--- src/rtl/writeback_arbiter_if.sv ---
// Writeback bus: producer-side result channels plus the register-file write port
// and the hazard-facing pending/empty status.
interface writeback_arbiter_if #(
  parameter int unsigned CHANNELS   = 2,
  parameter int unsigned DATA_W     = 32,
  parameter int unsigned REG_ADDR_W = 5
) ();

  localparam int unsigned NREGS = 2 ** REG_ADDR_W;

  logic [CHANNELS-1:0]            in_valid;
  logic [CHANNELS-1:0]            in_ready;
  logic [CHANNELS-1:0]            in_reg_we;
  logic [CHANNELS*REG_ADDR_W-1:0] in_target;
  logic [CHANNELS*DATA_W-1:0]     in_value;

  logic [REG_ADDR_W-1:0]          reg_a_write;
  logic                           reg_we;
  logic [DATA_W-1:0]              reg_write;

  logic [NREGS-1:0]               pending;
  logic                           empty;

  modport master (
    output in_valid, in_reg_we, in_target, in_value,
    input  in_ready, reg_a_write, reg_we, reg_write, pending, empty
  );

  modport slave (
    input  in_valid, in_reg_we, in_target, in_value,
    output in_ready, reg_a_write, reg_we, reg_write, pending, empty
  );

endinterface

--- src/rtl/writeback_arbiter.sv ---
// Per-channel result FIFOs feeding one register-file write port through a
// round-robin arbiter; exports a pending-write mask for the hazard unit.
module writeback_arbiter #(
  parameter int unsigned CHANNELS   = 2,
  parameter int unsigned FIFO_DEPTH = 2,
  parameter int unsigned DATA_W     = 32,
  parameter int unsigned REG_ADDR_W = 5
) (
  input  logic               clk,
  input  logic               rst_n,
  writeback_arbiter_if.slave wb
);

  localparam int unsigned PTR_W = $clog2(FIFO_DEPTH);
  localparam int unsigned CNT_W = $clog2(FIFO_DEPTH + 1);
  localparam int unsigned CH_W  = (CHANNELS > 1) ? $clog2(CHANNELS) : 1;
  localparam int unsigned NREGS = 2 ** REG_ADDR_W;

  typedef struct packed {
    logic [REG_ADDR_W-1:0] target;
    logic [DATA_W-1:0]     value;
  } entry_t;

  entry_t              mem    [CHANNELS][FIFO_DEPTH];
  logic [PTR_W-1:0]    rd_ptr [CHANNELS];
  logic [PTR_W-1:0]    wr_ptr [CHANNELS];
  logic [CNT_W-1:0]    count  [CHANNELS];
  logic [CH_W-1:0]     rr_ptr;

  entry_t              in_entry [CHANNELS];
  logic [CHANNELS-1:0] full;
  logic [CHANNELS-1:0] nonempty;
  logic [CHANNELS-1:0] push;
  logic [CHANNELS-1:0] pop;
  logic                grant_valid;
  logic [CH_W-1:0]     grant_idx;
  logic [CH_W-1:0]     rr_next;
  entry_t              grant_entry;
  logic [NREGS-1:0]    pend;

  // FIFO status and input unpacking; ready depends on registered occupancy only
  always_comb begin
    for (int unsigned k = 0; k < CHANNELS; k++) begin
      full[k]            = (count[k] == CNT_W'(FIFO_DEPTH));
      nonempty[k]        = (count[k] != '0);
      in_entry[k].target = wb.in_target[k*REG_ADDR_W +: REG_ADDR_W];
      in_entry[k].value  = wb.in_value[k*DATA_W +: DATA_W];
    end
  end

  // Accepted results with no register side effect are dropped here
  always_comb begin
    for (int unsigned k = 0; k < CHANNELS; k++) begin
      push[k] = wb.in_valid[k] && !full[k] && wb.in_reg_we[k] &&
                (in_entry[k].target != '0);
    end
  end

  assign wb.in_ready = ~full;

  // Round-robin search starting at rr_ptr
  always_comb begin
    int unsigned idx;
    idx         = 0;
    grant_valid = 1'b0;
    grant_idx   = '0;
    for (int unsigned i = 0; i < CHANNELS; i++) begin
      idx = (32'(rr_ptr) + i) % CHANNELS;
      if (!grant_valid && nonempty[CH_W'(idx)]) begin
        grant_valid = 1'b1;
        grant_idx   = CH_W'(idx);
      end
    end
  end

  always_comb begin
    for (int unsigned k = 0; k < CHANNELS; k++) begin
      pop[k] = grant_valid && (grant_idx == CH_W'(k));
    end
  end

  assign grant_entry = mem[grant_idx][rd_ptr[grant_idx]];
  assign rr_next     = (32'(grant_idx) == CHANNELS - 1) ? '0 : grant_idx + CH_W'(1);

  // FIFO pointers and occupancy; power-of-two depth lets pointers wrap naturally
  always_ff @(posedge clk or negedge rst_n) begin
    if (!rst_n) begin
      for (int unsigned k = 0; k < CHANNELS; k++) begin
        rd_ptr[k] <= '0;
        wr_ptr[k] <= '0;
        count[k]  <= '0;
      end
    end else begin
      for (int unsigned k = 0; k < CHANNELS; k++) begin
        if (push[k]) begin
          wr_ptr[k] <= wr_ptr[k] + PTR_W'(1);
        end
        if (pop[k]) begin
          rd_ptr[k] <= rd_ptr[k] + PTR_W'(1);
        end
        if (push[k] && !pop[k]) begin
          count[k] <= count[k] + CNT_W'(1);
        end else if (pop[k] && !push[k]) begin
          count[k] <= count[k] - CNT_W'(1);
        end
      end
    end
  end

  // Payload storage; validity is tracked by the pointers, so no reset needed
  always_ff @(posedge clk) begin
    for (int unsigned k = 0; k < CHANNELS; k++) begin
      if (push[k]) begin
        mem[k][wr_ptr[k]] <= in_entry[k];
      end
    end
  end

  // Register-file write port and arbitration pointer
  always_ff @(posedge clk or negedge rst_n) begin
    if (!rst_n) begin
      rr_ptr         <= '0;
      wb.reg_we      <= 1'b0;
      wb.reg_a_write <= '0;
      wb.reg_write   <= '0;
    end else if (grant_valid) begin
      rr_ptr         <= rr_next;
      wb.reg_we      <= 1'b1;
      wb.reg_a_write <= grant_entry.target;
      wb.reg_write   <= grant_entry.value;
    end else begin
      wb.reg_we      <= 1'b0;
    end
  end

  // Pending mask: every occupied FIFO slot plus the write being presented
  always_comb begin
    logic [PTR_W-1:0] slot;
    slot = '0;
    pend = '0;
    for (int unsigned k = 0; k < CHANNELS; k++) begin
      for (int unsigned j = 0; j < FIFO_DEPTH; j++) begin
        slot = rd_ptr[k] + PTR_W'(j);
        if (CNT_W'(j) < count[k]) begin
          pend[mem[k][slot].target] = 1'b1;
        end
      end
    end
    if (wb.reg_we) begin
      pend[wb.reg_a_write] = 1'b1;
    end
    pend[0] = 1'b0;
  end

  assign wb.pending = pend;
  assign wb.empty   = !(|nonempty) && !wb.reg_we;

endmodule
--- src/flat_wrapper.sv ---
// flat-port wrapper written by rule: the top's interface ports become plain ports
module writeback_arbiter_flat 
#(
  parameter int unsigned CHANNELS   = 2,
  parameter int unsigned FIFO_DEPTH = 2,
  parameter int unsigned DATA_W     = 32,
  parameter int unsigned REG_ADDR_W = 5
)
  (clk, rst_n, wb_in_valid, wb_in_reg_we, wb_in_target, wb_in_value, wb_in_ready, wb_reg_a_write, wb_reg_we, wb_reg_write, wb_pending, wb_empty);
  writeback_arbiter_if #(.CHANNELS(CHANNELS), .DATA_W(DATA_W), .REG_ADDR_W(REG_ADDR_W)) wb_i ();
  input  logic clk;
  input  logic rst_n;
  input wire logic [$bits(wb_i.in_valid)-1:0] wb_in_valid;
  input wire logic [$bits(wb_i.in_reg_we)-1:0] wb_in_reg_we;
  input wire logic [$bits(wb_i.in_target)-1:0] wb_in_target;
  input wire logic [$bits(wb_i.in_value)-1:0] wb_in_value;
  output wire logic [$bits(wb_i.in_ready)-1:0] wb_in_ready;
  output wire logic [$bits(wb_i.reg_a_write)-1:0] wb_reg_a_write;
  output wire logic [$bits(wb_i.reg_we)-1:0] wb_reg_we;
  output wire logic [$bits(wb_i.reg_write)-1:0] wb_reg_write;
  output wire logic [$bits(wb_i.pending)-1:0] wb_pending;
  output wire logic [$bits(wb_i.empty)-1:0] wb_empty;
  assign wb_i.in_valid = wb_in_valid;
  assign wb_i.in_reg_we = wb_in_reg_we;
  assign wb_i.in_target = wb_in_target;
  assign wb_i.in_value = wb_in_value;
  assign wb_in_ready = wb_i.in_ready;
  assign wb_reg_a_write = wb_i.reg_a_write;
  assign wb_reg_we = wb_i.reg_we;
  assign wb_reg_write = wb_i.reg_write;
  assign wb_pending = wb_i.pending;
  assign wb_empty = wb_i.empty;
  writeback_arbiter #(.CHANNELS(CHANNELS), .FIFO_DEPTH(FIFO_DEPTH), .DATA_W(DATA_W), .REG_ADDR_W(REG_ADDR_W)) u_core (.clk(clk), .rst_n(rst_n), .wb(wb_i));
endmodule
--- config.mk ---
export PLATFORM = asap7
export DESIGN_NAME = writeback_arbiter_flat
export DESIGN_NICKNAME = d
export VERILOG_FILES = /design/src/rtl/writeback_arbiter_if.sv /design/src/rtl/writeback_arbiter.sv /design/src/flat_wrapper.sv
export SDC_FILE = /design/constraint.sdc
export NUM_CORES = 1
export LEC_CHECK = 0
export BUFFER_PORTS_ARGS = -buffer_cell BUFx2_ASAP7_75t_R
export CAP_MARGIN = 15
export CORE_UTILIZATION = 53
export CORNER = WC
export DETAILED_ROUTE_END_ITERATION = 12
export GPL_TIMING_DRIVEN = 0
export PLACE_DENSITY = 0.78
export SLEW_MARGIN = 5
export SYNTH_ARGS = -nofsm -noshare
export SYNTH_HDL_FRONTEND = slang
export SYNTH_SLANG_ARGS = --single-unit
--- constraint.sdc ---
# times in ps, capacitances in fF
create_clock -name clk -period 440 [get_ports clk]
set_input_delay 88 -clock clk [delete_from_list [all_inputs] [get_ports clk]]
set_output_delay 88 -clock clk [all_outputs]
set_load 2 [all_outputs]
Yosys cells after proc, flatten, opt, wreduce, memory -nomap -nowiden

Memories as Yosys holds them, arrays and structs flattened.
Index checks and enable logic that the tools add are counted.

Bits in registers: 47
RAM bits: 148
Bits of input ports: 80
Output and inout bits: 73
Logic and storage cells: 155
Memories: 1

Memories:

| name       | depth | bits a word | read ports | clocked after Yosys merged registers in | wr ports | RTL line                | text |
|---|---|---|---|---|---|---|---|
| u_core.mem | 2     | 74          | 3          | 0                                       | 2        | writeback_arbiter.sv:24 | `entry_t mem [CHANNELS][FIFO_DEPTH];` |

Add/sub/neg operators: 10
Order comparisons: 26
Equality and inequality tests: 2
Mux-type cells: 55
Bitwise gates (word level): 14
Reduce and logical (&&, ||, !) cells: 37

Operators by type and width:

| kind                                                              | count |
|---|---|
| two-way mux 37 bit                                                | 17 |
| two-way mux 32 bit                                                | 5 |
| two-way mux 74 bit                                                | 2 |
| OR 32 bit                                                         | 4 |
| demux 37 bit (select 1 bit)                                       | 2 |
| < comparator 5 x 6 -> 1 bit, second input constant                | 5 |
| demux 1 bit (select 5 bit)                                        | 5 |
| greater-or-equal comparator 5 x 1 -> 1 bit, second input constant | 5 |
| logical AND 1 bit                                                 | 21 |
| two-way mux 1 bit                                                 | 20 |
| greater-or-equal comparator 2 bit, second input constant          | 8 |
| NOT 1 -> 2 bit                                                    | 8 |
| nonzero test 5 bit                                                | 2 |
| logical NOT 1 bit                                                 | 9 |
| < comparator 1 x 2 -> 1 bit, first input constant                 | 4 |
| two-way mux 2 bit                                                 | 4 |
| nonzero test 2 bit                                                | 4 |
| adder 1 bit, second input constant                                | 6 |
| adder 2 x 1 -> 2 bit, second input constant                       | 2 |
| == test 2 bit, second input constant                              | 2 |
| < comparator 1 x 2 -> 1 bit, second input constant                | 2 |
| < comparator 2 x 1 -> 1 bit, second input constant                | 2 |
| subtractor 2 x 1 -> 2 bit, second input constant                  | 2 |
| NOT 2 bit                                                         | 1 |
| other kinds (2)                                                   | 2 |

Logic depth before layout (Yosys ltp)

Gate-level depths: netlist of the first run.

Depth in word-level cells: 17
Gate-level depth with buffers: 8
Gate-level depth less buffers: 6

Least setup slack after synthesis of the first run

No wires, ideal clock.

Path kind: reg-to-output
Start: register u_core.rd_ptr[0] in the netlist's numbering
End: output port wb_pending[3]
Arrival: 401.4 ps
Required time: 352.0 ps
Setup slack: -49.4 ps
Stages on the path, launching flop included: 7
Buffers on the path: 1
Cell sequence: DFFASRHQNx1 BUFx3 AND2x2 AO21x1 AND2x2 AO222x2 AO221x1

Cells in the longest elaborated chain, start to end: 14

RTL lines:

| element                                                                                                                | RTL line                 | text |
|---|---|---|
| start, declared                                                                                                        | writeback_arbiter.sv:25  | `logic [PTR_W-1:0] rd_ptr [CHANNELS];` |
| start signal, assigned by index                                                                                        | writeback_arbiter.sv:99  | `rd_ptr[k] <= rd_ptr[k] + PTR_W'(1);` |
| NOT 1 -> 2 bit (implied by the code)                                                                                   | writeback_arbiter.sv:145 | `pend[mem[k][slot].target] = 1'b1;` |
| two-way mux 37 bit (implied by the code) (3 in a row)                                                                  | writeback_arbiter.sv:145 |  |
| < comparator 5 x 6 -> 1 bit (implied by the code) / greater-or-equal comparator 5 x 1 -> 1 bit (equally long branches) | writeback_arbiter.sv:145 |  |
| logical AND 1 bit (implied by the code)                                                                                | writeback_arbiter.sv:145 |  |
| two-way mux 1 bit (implied by the code)                                                                                | writeback_arbiter.sv:145 |  |
| demux 1 bit (select 5 bit)                                                                                             | writeback_arbiter.sv:145 |  |
| OR 32 bit (no line)                                                                                                    | n/a                      |  |
| two-way mux 32 bit                                                                                                     | writeback_arbiter.sv:144 | `if (CNT_W'(j) < count[k]) begin` |
| OR 32 bit (no line)                                                                                                    | n/a                      |  |
| two-way mux 32 bit *                                                                                                   | writeback_arbiter.sv:144 |  |
| OR 32 bit (no line)                                                                                                    | n/a                      |  |
| two-way mux 32 bit *                                                                                                   | writeback_arbiter.sv:149 | `if (wb.reg_we) begin` |
| end, declared                                                                                                          | flat_wrapper.sv:21       | `output wire logic [$bits(wb_i.pending)-1:0] wb_pending;` |

Mark *: on every way between the ends. The rest lies on a longest branch, timed or not. The select of a mux whose other input is x is not followed.

Worst setup path after layout of the first run

Start: register u_core.rd_ptr[0] in the netlist's numbering
End: output port wb_pending[25]

The elaborated chain is that of the path after synthesis.

==> results of run 1 <==
-- power by group through the flow --
stage               Combinational [uW]  Sequential (uW)  Clock, uW
finish                            2170              977        350
global route                      2250              990        362
CTS                               2120              977        350
detailed placement                1870              993          0
global placement                  1850              992          0
floorplan                         1560              971          0
-- repair_timing --
| action | CTS | global route |
|---|---|---|
| setup buffers | 27 | 17 |
| endpoints found under the setup margin | 75 | 207 |
| hold endpoints to repair | 153 | 6 |
| gates resized for setup | 151 | 33 |
| pin swaps | 25 | 19 |
| hold buffers | 74 | 3 |
| gates cloned | 11 | 4 |
-- layer usage --
layer  track usage (%)  wire length, um  part of all wire (%)
M5                2.69              122                   3.0
M6                   0                0                     0
M4                3.22              479                    12
M2                29.3             1400                    35
M3                27.7             2040                    50
M7                   0                0                     0
-- through the flow --
step	total power (uW)	utilization [%]	worst slack, ps
2_1_floorplan	2530	-	-38.0
3_3_place_gp	2840	59.8	-97.0
3_5_place_dp	2860	60.0	-97.7
4_1_cts	3440	66.7	-207
5_1_grt	3600	67.6	-225
6_report	3500	67.6	-203
-- cell type report --
class	count	share of cell area (%)
Multi-Input combinational cell	774	41.5
Sequential cell	195	30.8
Timing Repair Buffer	284	12.3
Buffer	85	6.08
Inverter	129	2.94
Clock buffer	21	2.27
Tap cell	126	1.85
Clock inverter	11	1.15
Tie cell	48	1.06
-- cells by family after synthesis --
family | after synthesis | synth area share [%]
xor+xnor | 9 | 0.912
flops | 195 | 38.5
buf+inv | 216 | 10.0
compound gates | 378 | 28.9
other cells | 2 | 0.0553
simple gates | 386 | 21.6
-- cell usage in the layout, fill, tap and decap left out, types with 28 or more instances in the layout --
cell type | Yosys | routed
TIEHIx1 | 1 | 47
AO21x1 | 98 | 97
BUFx3 | 15 | 28
OR3x1 | 49 | 49
BUFx6f | 10 | 52
DFFHQNx1 | 148 | 148
AO21x2 | 67 | 69
AO222x2 | 30 | 30
INVx1 | 128 | 122
NAND2x1 | 70 | 68
DFFASRHQNx1 | 47 | 47
NOR2x1 | 156 | 156
OA211x2 | 77 | 77
BUFx2 | 43 | 255
OA31x2 | 32 | 32
-- flip-flops by register name, indices dropped and copies added (netlist names) --
signal,flops
u_core.rd_ptr,2
u_core.mem,148
u_core.count,4
u_core.wr_ptr,2
u_core.wb.reg_a_write,5
u_core.wb.reg_we,1
u_core.rr_ptr,1
u_core.wb.reg_write,32
-- worst min-delay path: stages --
cell	delay [ps]
BUFx2	23
BUFx2	28
AO21x1	30
-- worst paths after layout --
path                                         startpoint  cells after the start  slack, ps                                   to
min                                     wb_in_value[18]                      3         18          u_core.mem[0][55]$_DFFE_PP_
max reg2reg                 u_core.count[1]$_DFFE_PN0P_                      9        -79  u_core.wb.reg_write[21]$_DFFE_PN0P_
min in group asynchronous                         rst_n                      4         21  u_core.wb.reg_write[22]$_DFFE_PN0P_
max in group asynchronous                         rst_n                      5        336   u_core.wb.reg_write[2]$_DFFE_PN0P_
max                        u_core.rd_ptr[0]$_DFFE_PN0P_                      7       -203                       wb_pending[25]
min reg2reg                  u_core.mem[0][0]$_DFFE_PP_                      2        102           u_core.mem[0][0]$_DFFE_PP_
==> metrics, run 1 <==
sw frac 37.4%; H-tree depth 4; syn_area_per_cell approximately 0.13 sq um; Residual DRC 0; class of the worst hold path input port to register; TritonCTS clock tree done; RSZ-0062 raised after global routing true; footprint of the multi-input gates 82.3 sq um; Req. time, crit path 352 ps; Design Area, Final slightly below 200 sq um; list of most frequent post-synthesis cells 156 x NOR2x1, 148 x DFFHQNx1, 128 x INVx1; initial DRC count 359; Period minus WS final 643 ps; Post-Syn Area 158 sq um; CTS Sinks 195; die height ~19 um; vias in the first global route 11600; WP buf/inv 2; transition time of the tightest slew-check pin approximately 120 ps; run status finished, violations left; TritonRoute pass-1 iters 4; Ports 153; effective utilization at floorplan a little over half; clock skew slightly above 9 ps; Net Sw Power approximately 1300 uW; Critical Path End Type output port; global-route usage over all layers 13.0%; slew margin rel. between 60% and 70%; Port-buffer cells between 150 and 200; Final ANT Viol Nets 0; post-synth top area share 27.3%; wire per inst ~2.4 um; sequential area share after synthesis around two fifths; Placer Congestion 0.576; Reg area 61.0 sq um; clock latency on the worst-skew pair 128 ps; worst setup margin -203 ps; Most used DFF post-synth DFFHQNx1; yosys warns 1; Max Cap Viol 0; row count between 60 and 70; slowest cell delay on critical path about 110 ps; Final Hold Vio Count 0; setup_tns -8930 ps; DR vias 12800; global-route wire length before repair 6040 um; layout cell share with drive strength beyond 1 46.3%; Clk pwr share about 10%; Max Clock Freq 1560 MHz; failing checks setup timing; synth top area cells DFFHQNx1 27%, DFFASRHQNx1 11%, NOR2x1 8.6%; CP Launch Type register; Core ar. 293 sq um; Comb pwr share 62.1%; DP Cell Count 1511; Crit Path Max Fanout 10; Top delay family on crit path compound AO/OA/AOI/OAI gates; Slew Viols, Final 0; via/cell ratio 7.65; Post-Syn Instances between 1000 and 1500; grt total ovfl 0; ANT cells 0; Final HPWL DP roughly 2800 um; leakage power 2.46 uW; critical path's slowest cell DFFASRHQNx1; final period utilization 146%; Non-Filler Instances 1673; Area growth syn-to-layout 25.3%; Die X 19.3 um; # setup viols final ~70; kind of critical path register to output port; CTS Buffer Depth 2; distinct cell type count after synthesis 34; top-count cell post-synth NOR2x1; CTS root buf BUFx4; P_int between 2000 and 2500 uW; cell area power density 17700 nW/um^2; Clock Pin Slew Worst Setup and Hold Paths between 20 and 30 ps; sequential share of power 27.9%; top cell type by total area after synthesis DFFHQNx1; FILL cells around 1500; maximum vdd drop 0.00689 V; largest net degree at the start of global routing 19; final WL roughly 4000 um; Net count, final 1614; total CTS buffers 17; crit-path cells BUFx6f > AND2x4 > AOI21x1 > NOR2x1 > AO222x2 > AO221x1 > BUFx3; hold_ws 17.8 ps; Die Area 372 sq um; Post-DP Area 176 sq um; critical path arrival 555 ps; flops & latches, synth 195; fraction of registers with async set/reset 24.1%
(Power assumes the default switching activity.)
==> inputs of run 2 (changes only) <==
--- a/config.mk
+++ b/config.mk
@@ -7,6 +7,7 @@
 export LEC_CHECK = 0
 export BUFFER_PORTS_ARGS = -buffer_cell BUFx2_ASAP7_75t_R
 export CAP_MARGIN = 15
+export CORE_ASPECT_RATIO = 0.5
 export CORE_UTILIZATION = 53
 export CORNER = WC
 export DETAILED_ROUTE_END_ITERATION = 12
==> run 2 against run 1 <==
Register-to-register slack improved by 45 ps. Critical endpoint is now wb_pending[3]. The run still ends with setup timing unresolved. Via count is 1.8% lower. Sequential share of layout area is 1.3 points higher. Worst setup slack improved by 8.1 ps.
==> metrics, run 2 (synthesized netlist as in run 1, its figures left out) <==
hold_ws 7.24 ps (-10.6 ps); Reg area 61.0 sq um (unchanged); Final Hold Vio Count 0 (unchanged); TritonRoute pass-1 iters 4 (unchanged); leakage power 2.35 uW (-4.5%); largest net degree at the start of global routing 27 (+8); final period utilization 144% (-1.9 points); CTS Sinks 195 (unchanged); Design Area, Final 190 sq um (-4.2%); Net count, final 1525 (-5.5%); critical path arrival 547 ps (-8 ps); row count 44 (-30%); slowest cell delay on critical path 108 ps (-6 ps); # setup viols final 69 (-4.2%); footprint of the multi-input gates 82.3 sq um (about the same); slew margin rel. 64.9% (+1.3 points); ANT cells 0 (unchanged); run status finished, violations left; failing checks setup timing; Clock Pin Slew Worst Setup and Hold Paths 24 ps (-6 ps); Port-buffer cells 151 (unchanged); CP Launch Type register; P_int 2240 uW (+2.4%); grt total ovfl 0 (unchanged); CTS Buffer Depth 2 (unchanged); clock skew 9.28 ps (+0.0416 ps); Final HPWL DP 2900 um (+2.8%); critical path's slowest cell DFFASRHQNx1; Core ar. 289 sq um (-1.3%); Area growth syn-to-layout 20.0%; CTS root buf BUFx8; Die X 26.4 um (+37%); Final ANT Viol Nets 0 (unchanged); clock latency on the worst-skew pair 115 ps (-14 ps); Clk pwr share 12.3% (+2.3 points); class of the worst hold path input port to register; die height 14.2 um (-26%); effective utilization at floorplan 54.7% (+0.69 points); Period minus WS final 635 ps (-8.15 ps); Ports 153 (unchanged); wire per inst 2.58 um (+7.0%); H-tree depth 4 (unchanged); layout cell share with drive strength beyond 1 42.7% (-3.6 points); Max Cap Viol 0 (unchanged); total CTS buffers 17 (unchanged); WP buf/inv 2 (unchanged); Residual DRC 0 (unchanged); DR vias 12600 (-1.8%); global-route wire length before repair 5940 um (-1.7%); Req. time, crit path 352 ps (about the same); Net Sw Power 1300 uW (-0.70%); most common cell after layout, fill and taps aside BUFx2; Max Clock Freq 1580 MHz (+1.3%); cell area power density 18700 nW/um^2 (+5.7%); FILL cells 1401 (-8.1%); global-route usage over all layers 12.5% (-0.41 points); number of flip-flops in the largest register 148 (unchanged); via/cell ratio 8.13 (+6.3%); final WL 3990 um (-1.1%); initial DRC count 292 (-19%); Comb pwr share 59.9% (-2.2 points); TritonCTS clock tree done; Die Area 376 sq um (+1.1%); Tot Pwr 3550 uW (+1.2%); vias in the first global route 11400 (-1.8%); sw frac 36.7% (-0.72 points); maximum vdd drop 0.00704 V (+2.2%); setup_tns -6457 ps (+2473 ps); Slew Viols, Final 0 (unchanged); most frequent cells in the layout 184 x BUFx2, 156 x NOR2x1, 148 x DFFHQNx1; worst setup margin -195 ps (+8.15 ps); DP Cell Count 1473 (-2.5%); kind of critical path register to output port; Post-DP Area 175 sq um (-0.56%); Top delay family on crit path compound AO/OA/AOI/OAI gates; sequential share of power 27.8% (about the same); Non-Filler Instances 1546 (-7.6%); RSZ-0062 raised after global routing true; Placer Congestion 0.662 (+15%); Critical Path End Type output port; transition time of the tightest slew-check pin 112 ps (-4.25 ps); crit-path cells BUFx6f > AND2x4 > AO32x1 > AND2x2 > AO222x2 > AO221x1 > BUFx3; Crit Path Max Fanout 5 (-5)
run 2: final cells by class:
type	count	share of cell area, %
flip-flops and latches	195	32.1
clock inverters	4	0.192
tie cells	48	1.11
clock buffers	28	3.81
well taps	88	1.35
plain buffers	81	5.94
multi-input cells	774	43.4
inverters	129	3.03
repair buffers	199	9.10
run 2: routing by layer:
metal | up-vias | GRT usage (%) | routed length (um)
M6 | 0 | 0 | 0
M5 | 0 | 3.09 | 154
M3 | 1104 | 27.1 | 1970
M2 | 6719 | 27.7 | 1350
M1 | 4583 | - | -
M4 | 168 | 2.77 | 517
M7 | - | 0 | 0
run 2: power by group through the flow:
stage | clock network [uW] | logic [uW] | registers, uW
after global routing | 451 | 2200 | 996
after global placement | 0 | 1850 | 993
after CTS | 438 | 2050 | 982
after floorplan | 0 | 1560 | 971
final | 438 | 2120 | 984
after detailed placement | 0 | 1870 | 997
run 2: path summary, 6_finish.rpt:
check | from | end | slack (ps) | cells past startpoint
min in group asynchronous | rst_n | u_core.wb.reg_write[21]$_DFFE_PN0P_ | 8 | 3
max in group asynchronous | rst_n | u_core.wb.reg_a_write[1]$_DFFE_PN0P_ | 346 | 4
worst min register to register | u_core.mem[0][0]$_DFFE_PP_ | u_core.mem[0][0]$_DFFE_PP_ | 103 | 2
worst max-delay path | u_core.rd_ptr[1]$_DFFE_PN0P_ | wb_pending[3] | -195 | 7
worst max register to register | u_core.count[0]$_DFFE_PN0P_ | u_core.wb.reg_a_write[4]$_DFFE_PN0P_ | -33 | 9
worst min-delay path | wb_in_value[23] | u_core.mem[0][60]$_DFFE_PP_ | 7 | 2
run 2: per-stage QoR:
stage                     utilization [%]  setup WS [ps]
final                                65.6           -195
after global placement               60.2          -87.7
after global routing                 65.6           -210
after CTS                            64.8           -194
after floorplan                         -          -38.0
after detailed placement             60.4          -91.8
run 2: repair_timing:
item / CTS / global route
hold buffers: 2 / 0
cloned: 8 / 4
gates resized for setup: 80 / 51
pin swaps: 11 / 25
setup buffers: 21 / 12
hold endpoints to repair: 27 / 0
endpoints found under the setup margin: 73 / 113
==> inputs of run 3 (changes only) <==
--- a/config.mk
+++ b/config.mk
@@ -10,6 +10,7 @@
 export CORE_ASPECT_RATIO = 0.5
 export CORE_UTILIZATION = 53
 export CORNER = WC
+export CTS_BUF_LIST = BUFx16f_ASAP7_75t_R
 export DETAILED_ROUTE_END_ITERATION = 12
 export GPL_TIMING_DRIVEN = 0
 export PLACE_DENSITY = 0.78
==> run 3 against run 2 <==
The run still ends with setup timing unresolved. First-iteration DRC count increased by 8.2%. Sequential share of layout area down 0.72 points. Final area increased by 2.3%. Sequential cell count unchanged. Clock power decreased by 8.4%. Critical path depth did not move. Combinational power grew 7%. Clock skew fell by 1.3 ps. Die area stayed put. Count of clock-buffer cells in the layout is 9 lower. Critical path type unchanged.
==> metrics, run 3 (synthesized netlist as in run 1, its figures left out) <==
Die Area 376 sq um (unchanged); Residual DRC 0 (unchanged); layout cell share with drive strength beyond 1 43.5% (+0.80 points); R2R Setup Slk -45 ps (-12 ps); RSZ-0062 raised after global routing true; final period utilization 138% (-6.5 points); class of the worst hold path input port to asynchronous set/reset pin; most frequent cells in the layout 166 x BUFx2, 155 x NOR2x1, 148 x DFFHQNx1; cell area power density 18900 nW/um^2 (+1.1%); RR Startpoint u_core.count[1]$_DFFE_PN0P_; Max Cap Viol 0 (unchanged); Tot Pwr 3670 uW (+3.4%); DR vias 12700 (+1.0%); most common cell after layout, fill and taps aside BUFx2; Ports 153 (unchanged); GR Util M2 28.5% (+0.78 points); CTS root buf BUFx16f; Design Area, Final 194 sq um (+2.3%); CTS Sinks 195 (unchanged); hold_ws 13.0 ps (+5.79 ps); wire per inst 2.65 um (+2.5%); clock latency on the worst-skew pair 85 ps (-30 ps); Reg area 61.0 sq um (unchanged); transition time of the tightest slew-check pin 116 ps (+4.29 ps); kind of critical path register to output port; die height 14.2 um (unchanged); FILL cells 1377 (-1.7%); leakage power 2.49 uW (+5.7%); total CTS buffers 17 (unchanged); run status finished, violations left; vias in the first global route 11500 (+1.0%); Die X 26.4 um (unchanged); # setup viols final 83 (+20%); ANT cells 0 (unchanged); Slew Viols, Final 0 (unchanged); Core ar. 289 sq um (unchanged); final WL 4120 um (+3.2%); Placer Congestion 0.662 (unchanged); reg-to-reg endpoint u_core.wb.reg_a_write[4]$_DFFE_PN0P_; footprint of the multi-input gates 83.3 sq um (+1.2%); Net count, final 1535 (+0.66%); Post-DP Area 175 sq um (unchanged); Final ANT Viol Nets 0 (unchanged); Area growth syn-to-layout 22.8%; Final Hold Vio Count 0 (unchanged); initial DRC count 316 (+8.2%); TritonCTS clock tree done; number of flip-flops in the largest register 148 (unchanged); TritonRoute pass-1 iters 4 (unchanged); global-route wire length before repair 6120 um (+3.0%); Req. time, crit path 352 ps (about the same); failing checks setup timing; via/cell ratio 8.16 (+0.36%); busiest grt layer M2; effective utilization at floorplan 54.7% (unchanged); Max Clock Freq 1650 MHz (+4.7%); crit path from u_core.rd_ptr[1]$_DFFE_PN0P_; CTS Buffer Depth 2 (unchanged); end of the critical path wb_pending[3]; Critical Path End Type output port; maximum vdd drop 0.00700 V (-0.49%); worst setup margin -166 ps (+28.6 ps); slew margin rel. 63.6% (-1.3 points); grt M4 use 3.41% (+0.63 points); grt total ovfl 0 (unchanged); Port-buffer cells 151 (unchanged); clock skew 7.93 ps (-1.35 ps); Reg2Reg Depth 9 (unchanged); largest net degree at the start of global routing 27 (unchanged); global-route usage over all layers 13.0% (+0.45 points); Final HPWL DP 2900 um (unchanged); setup_tns -5939 ps (+518 ps); GR Layer Usage M3 27.8% (+0.75 points); CP Launch Type register; Crit Path Max Fanout 5 (unchanged); Clock Pin Slew Worst Setup and Hold Paths 22 ps (-2 ps); Period minus WS final 606 ps (-28.6 ps); row count 44 (unchanged); H-tree depth 4 (unchanged); critical path arrival 518 ps (-29 ps)
## run 3: worst min-delay path by stage
stage	start	endpoint	slack, ps	cells after the start
global placement	u_core.mem[0][0]$_DFFE_PP_	u_core.mem[0][0]$_DFFE_PP_	102	2
global route	rst_n	u_core.wb.reg_write[21]$_DFFE_PN0P_	9	2
detailed placement	rst_n	u_core.wb.reg_write[21]$_DFFE_PN0P_	82	1
CTS	rst_n	u_core.wb.reg_write[21]$_DFFE_PN0P_	12	2
finish	rst_n	u_core.wb.reg_write[21]$_DFFE_PN0P_	13	2
floorplan	rst_n	u_core.count[0]$_DFFE_PN0P_	60	0
## run 3: worst max-delay path, cell delays in order, from the launching register on
cell and delay [ps]:
DFFASRHQNx1 108, BUFx6f 43, AND2x4 30, AO32x1 62, AND2x2 47, AO222x2 62
AO221x1 49, BUFx3 32
## run 3: repair_timing
action                                  CTS  global route
resized for setup                       192            42
pin swaps                                41            31
gates cloned                             16             4
hold endpoints to repair                  2             0
endpoints found under the setup margin   71           119
setup buffers                            30             7
hold buffers                              1             0
## run 3: routing by layer
metal | vias up | routed length, um | share of wire, %
M1 | 4603 | - | -
M2 | 6791 | 1400 | 34
M3 | 1120 | 2030 | 49
M4 | 187 | 530 | 13
M5 | 0 | 160 | 3.9
M6 | 0 | 0 | 0
M7 | - | 0 | 0
## run 3: area by class of cell
cell class              count  share of cell area [%]
well taps                  88                    1.32
clock buffers              19                    3.14
repair buffers            206                    10.4
inverters                 129                    2.96
plain buffers              84                    6.44
clock inverters            13                   0.413
multi-input cells         774                    42.9
tie cells                  48                    1.08
flip-flops and latches    195                    31.4
## run 3: stage by stage
stage	util [%]	setup slack (ps)	instances
final	67.1	-166	1556
after global routing	67.1	-183	1556
after CTS	66.5	-163	1549
after detailed placement	60.4	-91.8	1473
after global placement	60.2	-87.7	1471
after floorplan	-	-38.0	1232
## run 3: where the power goes
part,switching (uW),leakage [uW],internal [uW],total [uW]
Clock,163,0.145,238,401
Sequential,175,0.566,815,991
Combinational,1010,1.78,1260,2270
Total,1350,2.49,2320,3670
